--- config.mk ---
export PLATFORM = asap7
export DESIGN_NAME = bcd_conv_sched
export DESIGN_NICKNAME = d
export VERILOG_FILES = /design/src/rtl/bcd_sched_pkg.sv /design/src/rtl/rr_arbiter.sv /design/src/rtl/bcd_conv_sched.sv
export SDC_FILE = /design/constraint.sdc
export NUM_CORES = 1
export LEC_CHECK = 0
export BUFFER_PORTS_ARGS = -buffer_cell BUFx2_ASAP7_75t_R
export CAP_MARGIN = 30
export CORE_MARGIN = 2
export CORE_UTILIZATION = 58
export CORNER = TC
export DETAILED_ROUTE_END_ITERATION = 8
export PLACE_DENSITY = 0.92
export SLEW_MARGIN = 20
export SYNTH_ARGS = -nofsm -noshare
export SYNTH_HDL_FRONTEND = slang
export SYNTH_SLANG_ARGS = --single-unit
--- constraint.sdc ---
# times in ps, capacitances in fF
create_clock -name clk -period 490 [get_ports clk]
set_clock_uncertainty 20 [all_clocks]
set_input_delay 24.5 -clock clk [delete_from_list [all_inputs] [get_ports clk]]
set_output_delay 24.5 -clock clk [all_outputs]
set_load 1 [all_outputs]
--- src/rtl/bcd_sched_pkg.sv ---
// Shared types and constants for the BCD converter scheduler.
// Latency: n/a (declarations only).
// Backpressure: n/a.
package bcd_sched_pkg;

    localparam int BCD_W = 4;
    localparam int VAL_W = 8;

    typedef enum logic [1:0] {
        IDLE,
        ISSUE,
        RELEASE,
        ACK
    } state_t;

    // Clamp a requester value to the largest value the converter accepts.
    function automatic logic [VAL_W-1:0] sat_val(input logic [VAL_W-1:0] v,
                                                 input int unsigned     max_v);
        return (32'(v) > max_v) ? VAL_W'(max_v) : v;
    endfunction

endpackage

--- src/rtl/rr_arbiter.sv ---
// Rotating-priority arbiter: first asserted request at or after ptr wins.
// Latency: combinational.
// Backpressure: none; the caller decides when the grant is taken.
module rr_arbiter #(
    parameter int N  = 4,
    parameter int IW = (N > 1) ? $clog2(N) : 1
) (
    input  logic [N-1:0]  req,
    input  logic [IW-1:0] ptr,
    output logic [N-1:0]  gnt,
    output logic [IW-1:0] idx
);

    logic          found;
    logic [IW-1:0] pos;

    // Walk the requesters starting at ptr and take the first one asserted.
    always_comb begin
        gnt   = '0;
        idx   = '0;
        found = 1'b0;
        pos   = '0;
        for (int k = 0; k < N; k++) begin
            pos = IW'((int'(ptr) + k) % N);
            if (!found && req[pos]) begin
                found    = 1'b1;
                gnt[pos] = 1'b1;
                idx      = pos;
            end
        end
    end

endmodule

--- src/rtl/bcd_conv_sched.sv ---
// Shares one binary-to-BCD converter among N requesters, round-robin.
// Latency: converter latency + 3 cycles from grant to one-cycle ack.
// Backpressure: requests wait in IDLE; the converter is waited on indefinitely.
module bcd_conv_sched
    import bcd_sched_pkg::*;
#(
    parameter int N       = 4,
    parameter int SAT_MAX = 99
) (
    input  logic               clk,
    input  logic               nrst,
    input  logic [N-1:0]       req,
    input  logic [N*VAL_W-1:0] value,
    output logic [N-1:0]       ack,
    output logic [BCD_W-1:0]   res_tens,
    output logic [BCD_W-1:0]   res_ones,
    output logic               res_ovf,
    output logic               busy,
    output logic               cv_start,
    output logic [VAL_W-1:0]   cv_in,
    input  logic               cv_done,
    input  logic [BCD_W-1:0]   cv_tens,
    input  logic [BCD_W-1:0]   cv_ones
);

    localparam int IW = (N > 1) ? $clog2(N) : 1;

    state_t           state;
    state_t           state_nxt;
    logic [IW-1:0]    ptr;
    logic [IW-1:0]    cur_idx;
    logic [N-1:0]     cur_gnt;
    logic             ovf_r;
    logic [N-1:0]     win_gnt;
    logic [IW-1:0]    win_idx;
    logic [VAL_W-1:0] win_val;
    logic             grant;

    rr_arbiter #(.N(N), .IW(IW)) u_arb (
        .req (req),
        .ptr (ptr),
        .gnt (win_gnt),
        .idx (win_idx)
    );

    // A stray cv_done while idle holds off the next start until it clears.
    assign grant = (state == IDLE) && (|req) && !cv_done;
    assign busy  = (state != IDLE);

    // Operand of the current winner.
    always_comb begin
        win_val = value[win_idx*VAL_W +: VAL_W];
    end

    // State register.
    always_ff @(posedge clk or negedge nrst) begin
        if (!nrst) state <= IDLE;
        else       state <= state_nxt;
    end

    // Next state: walk the 4-phase converter handshake, then ack.
    always_comb begin
        state_nxt = state;
        case (state)
            IDLE:    if (grant)    state_nxt = ISSUE;
            ISSUE:   if (cv_done)  state_nxt = RELEASE;
            RELEASE: if (!cv_done) state_nxt = ACK;
            ACK:                   state_nxt = IDLE;
            default:               state_nxt = IDLE;
        endcase
    end

    // Grant latch, converter drive, result capture, ack pulse and pointer.
    always_ff @(posedge clk or negedge nrst) begin
        if (!nrst) begin
            ptr      <= '0;
            cur_idx  <= '0;
            cur_gnt  <= '0;
            ovf_r    <= 1'b0;
            cv_start <= 1'b0;
            cv_in    <= '0;
            res_tens <= '0;
            res_ones <= '0;
            res_ovf  <= 1'b0;
            ack      <= '0;
        end else begin
            ack <= '0;
            case (state)
                IDLE: begin
                    if (grant) begin
                        cur_gnt  <= win_gnt;
                        cur_idx  <= win_idx;
                        cv_in    <= sat_val(win_val, SAT_MAX);
                        ovf_r    <= int'(win_val) > SAT_MAX;
                        cv_start <= 1'b1;
                    end
                end
                ISSUE: begin
                    if (cv_done) begin
                        res_tens <= cv_tens;
                        res_ones <= cv_ones;
                        res_ovf  <= ovf_r;
                        cv_start <= 1'b0;
                    end
                end
                RELEASE: begin
                    if (!cv_done) ack <= cur_gnt;
                end
                ACK: begin
                    ptr <= (cur_idx == IW'(N - 1)) ? '0 : cur_idx + 1'b1;
                end
                default: ;
            endcase
        end
    end

endmodule

# Yosys cells after proc, flatten, opt, wreduce, memory -nomap -nowiden
# Index checks and enable logic that the tools add are counted.
[word_totals]
ff_bits = 33
inputBits = 47
out_inout_bits = 23
wordCells = 95
[op_classes]
addsub = 4
order_cmp = 10
eq_ne = 7
shift = 1
muxes = 38
bitwise_logic = 3
reduce_logical = 21
[op_table]
columns = ["op", "count"]
rows = [
  ["variable part select 32 x 6 -> 8 bit", 1],
  ["2-to-1 mux 4 bit", 6],
  ["greater-than comparator 8 x 7 -> 1 bit, second input constant", 2],
  ["2-to-1 mux 2 bit", 8],
  ["2-to-1 mux 1 bit", 13],
  ["< comparator 2 x 3 -> 1 bit, second input constant", 4],
  ["OR 4 bit", 3],
  ["logical AND 1 bit", 9],
  ["binary-select mux 1 bit (select 2 bit)", 4],
  ["demux 1 bit (select 2 bit)", 4],
  ["greater-or-equal comparator 2 x 1 -> 1 bit, second input constant", 4],
  ["2-to-1 mux 8 bit", 1],
  ["one-hot mux 2 bit (4 select lines)", 1],
  ["== test 2 bit, second input constant", 3],
  ["!= test 2 bit, second input constant", 3],
  ["AND reduction 3 bit", 2],
  ["adder 2 x 1 -> 2 bit, second input constant", 2],
  ["adder 2 bit, second input constant", 2],
  ["zero test 1 bit", 4],
  ["AND reduction 2 bit", 2],
  ["nonzero test 2 bit", 2],
  ["OR reduction 4 bit", 1],
  ["== test 2 x 1 -> 1 bit, second input constant", 1],
  ["zero test 2 bit", 1],
  ["one-hot mux 1 bit (2 select lines)", 1],
]

# Longest topological paths before layout
# Gate-level depths: netlist of run 1.
[logic_depth]
word_depth = 15
ltp_mapped = 10

# Hierarchy
# Synthesis of run 1 repeated with hierarchy kept, for this count alone.
[unflattened]
cells_unflattened = 221
area_unflattened_um2 = 28.577
[by_module_without_submodules]
columns = ["module", "instances", "cells_per_inst", "area_per_inst_um2", "seq_area_each_um2"]
rows = [
  ["bcd_conv_sched", 1, 189, 25.121, 12.131],
  ["rr_arbiter", 1, 32, 3.455, 0.000],
]

# Least setup slack after synthesis of run 1
# Ideal clock, no wire load.
[synth_path]
path_kind = "reg2reg"
startpoint = "register ptr[1]"
endpoint = "register cv_in[0]"
setup_ps = 28.4
t_arrival_ps = 289.9
required_time_ps = 441.6
setup_slack_ps = 151.7
stages_incl_launch_ff = 9
path_buffers = 2
period_less_slack_ps = 338.3
path_cell_list = "DFFASRHQNx1 BUFx3 OR4x1 BUFx3 AO31x2 AO21x1 AND2x2 AO221x2 AOI22x1"
[synth_between]
elab_chain_cells = 15
word_cells_on_any_way = 27
cone_classes = "add/sub (3); order compare (1); shift (1); mux (16); reduce/logical (6)"
[synth_lines]
columns = ["item", "line_no", "text"]
rows = [
  ["from (decl)", "bcd_conv_sched.sv:30", "logic [IW-1:0] ptr;"],
  ["from (signal assigned)", "bcd_conv_sched.sv:110", "ptr <= (cur_idx == IW'(N - 1)) ? '0 : cur_idx + 1'b1;"],
  ["branches (longest 11 deep; another with adder 2 x 1 -> 2 bit)", "--", ""],
  ["2-to-1 mux 2 bit (*)", "rr_arbiter.sv:25", "if (!found && req[pos]) begin"],
  ["variable part select 32 x 6 -> 8 bit (*)", "bcd_conv_sched.sv:52", "win_val = value[win_idx*VAL_W +: VAL_W];"],
  ["greater-than comparator 8 x 7 -> 1 bit", "bcd_sched_pkg.sv:19", "return (32'(v) > max_v) ? VAL_W'(max_v) : v;"],
  ["2-to-1 mux 8 bit (*)", "bcd_sched_pkg.sv:19", ""],
  ["to (signal assigned)", "bcd_conv_sched.sv:93", "cv_in <= sat_val(win_val, SAT_MAX);"],
  ["to (decl)", "bcd_conv_sched.sv:20", "output logic [VAL_W-1:0] cv_in,"],
]
# Mark *: on every way between the ends. The select of a mux whose other input is x is not followed.
# A chain may end at the register's enable or synchronous reset.

# Final worst setup path of run 1
[layout_path]
startpoint = "register ptr[1]"
endpoint = "register cv_in[2]"
# Same word-level chain as after synthesis.

==> results.txt, run 1 <==
The run finished with clean final reports. The critical path endpoint category is a flop. The post-synthesis compound-gate area fraction came out at 32.3%. In this run the clock root is driven by a BUFx2_ASAP7_75t_R. The sum of routed wire length over all layers is 672 um.

The final worst slack came out at 61.5 ps. The first-pass GRT wire length is 1100 um. The clock transition at the registers of the reported paths came out at 28 ps.

The clock sink count is 32. The number of H-tree levels came out at 2. The worst-case vdd ir drop is 2.11 mV. The number of flip-flops and latches in the synthesized netlist came out at 32. The fraction of layout instances using a drive strength above 1 came out at 40.2%. The worst path needs 428 ps of the cycle, external delays included. The die is 11.6 um tall. The final-report hold violation count is 0. The floorplan die area is 135 sq um. The biggest area contributor in the post-synthesis netlist is DFFASRHQNx1_ASAP7_75t_R. The number of warnings reported in the yosys synthesis log came out at 1.

Setup repair after global routing left no endpoint under its margin. Among all cell types in the netlist, the one instantiated most often is INVx1_ASAP7_75t_R. TritonCTS built the clock tree. The M3 wirelength from detailed routing is 293 um. Once the clock tree was built, the setup fixing pass inserted 0 buffers.

Data arrives at the worst endpoint at 439 ps. The number of detailed-route iterations in the first pass came out at 4. The initial core utilization is 61.3%. The latest clock arrival within the worst-skew pair is 49 ps.

The worst setup path is launched from a flop. The top flip-flop cell by instance count after synthesis is DFFASRHQNx1_ASAP7_75t_R. Synthesis produced a netlist whose cell count is 257. Detailed routing inserted a total of 2,556 vias.

STA puts the critical path data required time at 500 ps. By startpoint and endpoint, the worst setup path is classified as reg2reg. Prior to clock tree synthesis, the placed netlist has a worst setup slack of 73.9 ps. The antenna violation net count after detailed routing is 0. The DRC violation total after the first TritonRoute iteration came out at 127.

The proportion of synthesized flip-flops having asynchronous set or reset is 100%. Summing all placed instances gives a cell area of 39.9 sq um. For this run, the top clock speed supported by timing is 2330 MHz. The final non-filler cell area came out at 42.0 sq um. For the pin with the worst max-slew slack, the measured transition is 174 ps. The final critical path takes up 87.4% of the cycle. After routing, the total negative slack on setup checks comes to 0 ps. The routability congestion estimate came out at 0.536.

The number of vias per cell after detailed routing is 6.09. The simple-gate area share of the yosys netlist is 18.0%. The cell area that synthesis handed to floorplanning was 33.5 sq um. The register area came out at 12.1 sq um. In this run the top signal layer used is M5. In this run the standard cell core region covers 54.7 sq um. The number of pins with negative max-slew slack in the final report is 0. Of the total synthesized cell area, the portion taken by full adders, half adders and majority gates is 0%. The tightest min-delay check is of the in2async type. The area growth from synthesis to final layout came out at 25.1%.

Entering global routing, the biggest net connects 33 pins. The maximum fanout along the worst path came out at 12. The clock buffer count from CTS came out at 5. The global-route usage over all layers came out at 6.12%. The layout filler cell count came out at 294. The number of different library cells used by synthesis comes to 32. The chip width came out at 11.6 um. Row generation in the floorplan step produced 27 rows. The number of failing setup endpoints in the final timing report came out at 0. The I/O pin count came out at 70. Port buffering added 68 buffers. The detailed-routed wire length on M4 is 88 um. The via count of the first global-routing pass is 2,316. The share of synthesized area in the top cell type comes to 36.2%. The net count of the finished layout is 413. The number of design rule violations left after detail routing came out at 0. The final global-route overflow total came out at 0.

The part of the Yosys area used for sequential elements is 36.2%. Ranked by total cell area, the synthesized netlist is headed by DFFASRHQNx1_ASAP7_75t_R, AO31x2_ASAP7_75t_R, AO21x1_ASAP7_75t_R, INVx1_ASAP7_75t_R, NOR2x1_ASAP7_75t_R. The cell leakage power is 27.0 nW. The detailed-route wire length per cell came out at 1.60 um. The commonest cells after synthesis are INVx1_ASAP7_75t_R, DFFASRHQNx1_ASAP7_75t_R, AO21x1_ASAP7_75t_R.

The number of max-capacitance violations reported is 0. For this block, wires on M2 add up to 251 um. Detailed placement ended at an HPWL of 552 um. The fraction of synthesized cell area in xor and xnor cells is 0.478%. Dividing the synthesized area by the synthesized cell count gives 0.130 sq um. The total power per unit cell area came out at 8840 mW/mm^2. The number of antenna diodes in the final layout is 0. The maximum clock insertion buffer count is 2.

The multi-input combinational cell area is 17.0 sq um. The normalized max-slew margin came out at 45.6%. By area, the combinational part of the netlist is dominated by compound AO/OA/AOI/OAI gates.
## routing by layer
metal | global-route usage (%) | vias up
M1 | - | 1040
M2 | 13.5 | 1315
M3 | 11.2 | 173
M4 | 2.82 | 28
M5 | 2.59 | 0
M6 | 0 | 0
M7 | 0 | -
## logic make-up (layout without fill, tap and decap cells)
logic type | Yosys count | count (layout)
AO/OA/AOI/OAI | 79 | 79
XOR/XNOR | 1 | 1
buffers and inverters | 75 | 153
flip-flops | 32 | 32
other | 2 | 33
AND/OR/NAND/NOR | 68 | 68
## worst max-delay path, cell delays in order (launching register included)
cell and delay [ps]:
DFFASRHQNx1_ASAP7_75t_R 96, INVx1_ASAP7_75t_R 43, AO21x1_ASAP7_75t_R 30, AOI211x1_ASAP7_75t_R 60, AND3x1_ASAP7_75t_R 37, OR4x1_ASAP7_75t_R 59
AOI21x1_ASAP7_75t_R 35, AO31x2_ASAP7_75t_R 25
## sequential cells by signal, indices dropped and copies added (netlist names)
| register | count |
|---|---|
| cur_idx | 2 |
| cv_in | 7 |
| ovf_r | 1 |
| ack | 4 |
| cur_gnt | 4 |
| res_ovf | 1 |
| res_ones | 4 |
| cv_start | 1 |
| ptr | 2 |
| state | 2 |
| res_tens | 4 |
## per-stage QoR
step	util (%)	hold slack [ps]	total power, W	instances
after floorplan	-	-16.7	0.000298	288
after global placement	72.8	29.6	0.000323	393
after detailed placement	72.8	29.6	0.000326	393
after CTS	76.7	2.04	0.000372	420
after global routing	76.7	2.70	0.000388	420
final	76.7	3.49	0.000371	420
## layout make-up
class,instances,share of cell area [%]
Clock buffer,7,1.53
Inverter,55,5.84
Multi-Input combinational cell,148,40.6
Sequential cell,32,28.9
Tap cell,54,3.75
Tie cell,33,3.44
Timing Repair Buffer,91,15.9
## placed cells by master, fill, tap and decap left out, types with 10 or more instances in the layout
cell,synthesis,layout
INVx1_ASAP7_75t_R,52,52
NAND2x1_ASAP7_75t_R,10,10
TIEHIx1_ASAP7_75t_R,1,32
AND2x2_ASAP7_75t_R,12,12
AO31x2_ASAP7_75t_R,14,14
AO21x1_ASAP7_75t_R,27,27
BUFx2_ASAP7_75t_R,9,94
AO221x1_ASAP7_75t_R,10,10
OR3x1_ASAP7_75t_R,12,12
OA21x2_ASAP7_75t_R,10,10
NOR2x1_ASAP7_75t_R,19,19
DFFASRHQNx1_ASAP7_75t_R,32,32
## worst paths after layout
| path | cells after the start | slack (ps) | to | from |
|---|---|---|---|---|
| min | 3 | 3 | ptr[1] | nrst |
| max reg2reg | 7 | 62 | cv_in[2] | ptr[1] |
| max | 7 | 62 | cv_in[2] | ptr[1] |
| max in group asynchronous | 3 | 409 | cv_in[5] | nrst |
| min in group clk | 4 | 5 | cur_gnt[3] | req[3] |
| min reg2reg | 1 | 35 | ack[0] | cur_gnt[0] |
## what timing repair did
item / CTS / global route
hold buffers: 20 / 0
hold endpoints to repair: 46 / 0
resized for setup: 0 / 0
## where the power goes
part           leakage [nW]  switching (W)  internal (W)
registers              5.52      0.0000251      0.000107
logic                  20.7      0.0000944     0.0000999
clock network         0.716      0.0000232     0.0000209
total                  27.0       0.000143      0.000228
Note: power is estimated with default switching activity, not from simulation.
==> run 2: changes to the inputs <==
BUFFER_PORTS_ARGS = -buffer_cell BUFx3_ASAP7_75t_R   (was -buffer_cell BUFx2_ASAP7_75t_R)
CORE_MARGIN = 1   (was 2)
==> results.txt, run 2 (same netlist as run 1, synthesis figures left out) <==
The die boundary height came out at 9.60 um. The maximum fanout along the worst path is 16. The hold slack is -0.420 ps. In the layout the commonest cells are BUFx3_ASAP7_75t_R, INVx1_ASAP7_75t_R, DFFASRHQNx1_ASAP7_75t_R, TIEHIx1_ASAP7_75t_R. The via count of the first global-routing pass came out at 2,396. The fraction of layout instances using a drive strength above 1 came out at 40.7%.

The detailed-route wire length per cell is 1.47 um. Setup repair after global routing left no endpoint under its margin. The path class of the tightest hold or removal check is in2async. The flip-flop count of the largest register after layout is 7. Among the stages of the critical path, the cell type that occurs most often is AO31x2_ASAP7_75t_R. The final worst slack is 69.3 ps. The area growth from synthesis to final layout came out at 29.0%.

The clock buffer count from CTS is 5. By startpoint and endpoint, the worst setup path is classified as reg2reg. After routing, the total negative slack on setup checks comes to 0 ps. The cell leakage power is 29.8 nW. The sum of routed wire length over all layers came out at 620 um. Detailed placement finished with a half-perimeter wire length of 501 um. The number of detailed-route iterations in the first pass came out at 4. Among all stages on the critical path, the largest delay is contributed by DFFASRHQNx1_ASAP7_75t_R.

The highest attainable clock frequency is 2380 MHz. At the placement stage, the worst setup path has a slack of 76.9 ps. In the routed design, unresolved DRC markers number 0. The worst register-to-register path begins at ptr[1]. The number of failing setup endpoints in the final timing report came out at 0. The worst setup path is launched from a flop.

The number of H-tree levels is 2. The count of cells along the worst register-to-register path is 8. The worst-case register-to-register setup slack came out at 69 ps. The clock transition at the registers of the reported paths came out at 31 ps.

The most critical setup path has its endpoint at cv_in[4]. The first global-routing pass estimated 1020 um of wire. The number of core rows came out at 27. The required time of the critical path is 503 ps. The floorplan die area is 92.2 sq um. The pin slew with the least headroom to its limit came out at 175 ps. cv_in holds more flip-flops than any other register. The detailed router placed 2,553 vias in this run.

The layout filler cell count is 264. The final global-route overflow total came out at 0. The I/O pin count is 70. Buffers placed on the I/O ports in this run total 68. The first routing iteration left 87 violations. The final core area utilization is 78.5%. After floorplanning, the core was sized to cover 55.1 sq um. The final-report hold violation count is 1. The flow ran to the end, but the final reports show violations. The most frequent standard cell in the layout excluding fill and tap cells is BUFx3_ASAP7_75t_R. The worst-case vdd ir drop came out at 2.25 mV.

The latest clock arrival within the worst-skew pair is 51 ps. The chip width came out at 9.60 um. The number of vias per cell after detailed routing is 6.04.

The checks that failed: negative hold slack. The start point of the critical path is ptr[1]. 0 antenna diodes ended up in the layout.

The global-route usage over all layers is 8.64%. The number of max-capacitance violations reported is 0. The endpoint of the worst register-to-register path is cv_in[4]. The number of gates resized after CTS was 0. The routability congestion estimate came out at 0.515. The number of pins with negative max-slew slack in the final report came out at 0. The total power per unit cell area came out at 8920 mW/mm^2. The share of the clock period used by the worst path is 85.9%. The clock sink count is 32.

The critical path endpoint category is a flop. The endpoint arrival time on the critical path came out at 434 ps. The post-layout net count is 415. The initial core utilization came out at 60.8%. In this design, the stage delay of the slowest critical-path cell is 83 ps. The tree is rooted in a BUFx2_ASAP7_75t_R. The maximum clock insertion buffer count is 2.

The pin count of the biggest net entering global routing is 33. The normalized max-slew margin is 45.4%. Traced cell by cell, the critical path runs through BUFx3 -> AND3x2 -> AO31x2 -> AOI211x1 -> AND3x1 -> OR4x1 -> AOI21x1 -> AO31x2. The antenna violation net count after detailed routing is 0. TritonCTS built the clock tree. The post-route minimum period came out at 421 ps.
run 2: cell count changes in the layout (fill, tap and decap cells not counted), sizes merged:
| cell | change |
|---|---|
| BUF | +2 |
| INV | +1 |
run 2: what timing repair did:
item | 4_1_cts | 5_1_grt
hold buffers | 21 | 1
setup buffers | 0 | 0
hold endpoints to repair | 47 | 2
run 2: metal layers:
metal  GRT usage, %  vias to the layer above  routed length (um)
M1                -                     1045                   -
M2             18.1                     1302                 213
M3             17.1                      182                 289
M4             4.06                       24                  88
M5             3.14                        0                  28
M6                0                        0                   0
M7                0                        -                   0
run 2: area by class of cell:
cell class / count / area (sq um) / share of cell area, %
tap: 54 / 1.57 / 3.64
inverter: 55 / 2.45 / 5.66
clock inverter: 1 / 0.0729 / 0.169
timing repair buffer: 93 / 7.81 / 18.1
clock buffer: 7 / 0.714 / 1.65
tie: 33 / 1.44 / 3.34
multi-input combinational: 148 / 17.0 / 39.4
sequential: 32 / 12.1 / 28.1
run 2: how the worst min path moves through the flow:
| stage | endpoint | slack, ps | cells after the start |
|---|---|---|---|
| 6_report | res_ones[2] | -0.4 | 3 |
| 5_1_grt | res_ones[2] | 0.6 | 4 |
| 4_1_cts | ack[2] | 2 | 4 |
| 3_5_place_dp | res_ones[2] | 20 | 1 |
| 3_3_place_gp | res_ones[2] | 19 | 1 |
| 2_1_floorplan | ack[0] | -17 | 0 |
run 2: worst max-delay path, delay by kind of cell, from the launching register on:
family / cells / cell delay (ps)
flops: 1 / 83
simple gates: 3 / 132
compound gates: 4 / 125
buf+inv: 1 / 40
run 2: power by group:
group | switching (W) | internal, W
Combinational | 0.0000954 | 0.000108
Sequential | 0.0000244 | 0.000107
Clock | 0.0000257 | 0.0000248
Total | 0.000145 | 0.000240
run 2: per-stage QoR:
step / power [W] / cell area, sq um / std cells
detailed placement: 0.000334 / 40.9 / 393
global placement: 0.000331 / 40.9 / 393
floorplan: 0.000298 / 34.9 / 288
CTS: 0.000386 / 43.2 / 422
finish: 0.000386 / 43.2 / 423
global route: 0.000400 / 43.2 / 423
==> run 3: changes to the inputs <==
CORE_UTILIZATION = 27   (was 58)
PLACE_DENSITY = 0.53   (was 0.92)
RECOVER_POWER = 25   (was default)
==> results.txt, run 3 (same netlist as run 1, synthesis figures left out) <==
The number of pins with negative max-slew slack in the final report is 0. For this run, the share of the core covered by cells in the final layout is 37.0%. The core region area is 120 sq um. Summed over all layers, the global routing overflow is 0.

The slowest cell on the critical path is DFFASRHQNx1_ASAP7_75t_R. The most critical setup path has its startpoint at ptr[1]. The source of the worst register-to-register timing path is ptr[1].

cv_in holds more flip-flops than any other register. The post-layout net count is 417. The type of the setup path with the least slack is reg2reg.

The first-pass GRT wire length came out at 1190 um. Dividing the detail-routed wire length by the instance count gives 1.57 um. Before CTS, the worst setup slack after placement is 104 ps. The run finished with clean final reports.

The DRC violation total after the first TritonRoute iteration is 75. The cell leakage power is 30.2 nW. STA classifies the critical path startpoint as a flop.

The share of the clock period used by the worst path is 80.0%. The total negative slack for setup checks is 0 ps. The sum of routed wire length over all layers is 707 um. The pre-antenna-repair detailed-routing pass consisted of 5 iterations. The number of vias per cell after detailed routing came out at 5.59. Grouping stages by cell kind, the critical path spends the most delay in simple AND/OR/NAND/NOR gates. The via count came out at 2,514. The floorplan step defined a die boundary enclosing 173 sq um. Clock tree synthesis inserted a total of 5 buffers. The latest clock arrival within the worst-skew pair came out at 54 ps. The worst setup path is captured at a flop.

At the pin with the least slew margin, the transition time is 169 ps. Subtracting the final worst setup slack from the clock period gives 392 ps. The I/O pin count is 70. The flip-flop count of the largest register after layout came out at 7.

At the worst endpoint, the arrival time is 409 ps. Data on the critical path is required at its endpoint by 507 ps. The clock transition at the registers of the reported paths came out at 19 ps. In the layout the commonest cells are BUFx3_ASAP7_75t_R, INVx1_ASAP7_75t_R, DFFASRHQNx1_ASAP7_75t_R, TIEHIx1_ASAP7_75t_R, AO21x1_ASAP7_75t_R. The initial utilization of the core area, before any placement, comes to 28.0%.

The total power per unit cell area came out at 8900 mW/mm^2. CTS placed an instance of BUFx4_ASAP7_75t_R at the clock tree root. The number of buffers and inverters on the critical path is 2. Summed over all nets, the half-perimeter wirelength after detailed placement is 555 um. Walking the worst path, the cells encountered are BUFx3 -> AND3x1 -> AOI211x1 -> BUFx3 -> AND3x1 -> OR4x1 -> AOI21x1 -> AO31x2. TritonCTS built the clock tree.

In this run the worst hold path is classified as in2async. Setup repair after global routing left no endpoint under its margin. The number of core rows came out at 40. Setup violations remaining at the end of the flow were counted as 0. The final-report hold violation count is 0. The antenna violation net count after detailed routing came out at 0. The worst-case vdd ir drop is 3.36 mV. The global-route usage over all layers came out at 5.07%. The final worst slack is 97.9 ps. In this run the tightest slew margin relative to its limit is 47.2%. The H-tree was split into 2 levels. The die boundary height came out at 13.1 um. The maximum clock insertion buffer count came out at 2. The largest single stage delay on the critical path is 85 ps.

The chip width is 13.1 um. The clock sink count came out at 32. The tool flagged a number of max-cap violations equal to 0. The maximum fanout along the worst path is 15. The routability congestion estimate is 0.498. The fraction of layout instances using a drive strength above 1 came out at 40.8%. The antenna diode count is 0. After detailed routing, the number of remaining DRC violations is 0. The count of input and output buffers came out at 68. The via count of the first global-routing pass is 2,518. The area growth from synthesis to final layout came out at 31.7%.

The pin count of the biggest net entering global routing came out at 33. The highest attainable clock frequency came out at 2550 MHz. Leaving out fill and tap cells, the most frequent cell in the layout is BUFx3_ASAP7_75t_R.
run 3: worst paths after layout:
| check | endpoint | slack (ps) | cells after the start |
|---|---|---|---|
| setup / recovery | cv_in[4] | 98 | 8 |
| hold / removal | ack[0] | 3 | 3 |
| setup reg to reg | cv_in[4] | 98 | 8 |
| hold reg to reg | cv_start | 36 | 1 |
| max in group asynchronous | cv_in[4] | 416 | 3 |
| min in group clk | res_tens[3] | 3 | 4 |
run 3: final cells by class:
cell class | instances | area [sq um]
timing repair buffer | 95 | 7.99
fill | 612 | 75.4
sequential | 32 | 12.1
tie | 33 | 1.44
inverter | 55 | 2.45
clock buffer | 7 | 0.787
multi-input combinational | 148 | 17.0
tap | 80 | 2.33
run 3: tightest hold or removal path, cell delays in order:
cell	delay, ps
BUFx2_ASAP7_75t_R	13
BUFx2_ASAP7_75t_R	16
BUFx2_ASAP7_75t_R	62
run 3: what timing repair did:
| item | CTS | global route |
|---|---|---|
| gates resized for setup | 0 | 0 |
| hold endpoints to repair | 47 | 0 |
| setup buffers | 0 | 0 |
| hold buffers | 21 | 0 |
run 3: layer usage:
| layer | GRT usage (%) | vias up | wire length (um) |
|---|---|---|---|
| M1 | - | 1048 | - |
| M2 | 12.3 | 1314 | 313 |
| M3 | 9.10 | 126 | 315 |
| M4 | 1.58 | 26 | 50 |
| M5 | 1.93 | 0 | 28 |
| M6 | 0 | 0 | 0 |
| M7 | 0 | - | 0 |
run 3: stage by stage:
stage,std cells,instance area (sq um),total power (W),hold slack [ps]
final,450,44.2,0.000393,3.21
after global routing,450,44.2,0.000412,1.36
after CTS,450,44.2,0.000397,2.06
after detailed placement,422,41.9,0.000340,22.0
after global placement,422,41.9,0.000339,21.2
after floorplan,288,34.9,0.000298,-16.7
run 3: power breakdown:
group / total (W) / internal (W) / switching [W]
Clock: 0.0000541 / 0.0000290 / 0.0000251
Combinational: 0.000210 / 0.000111 / 0.0000997
Sequential: 0.000129 / 0.000108 / 0.0000212
Total: 0.000393 / 0.000247 / 0.000146
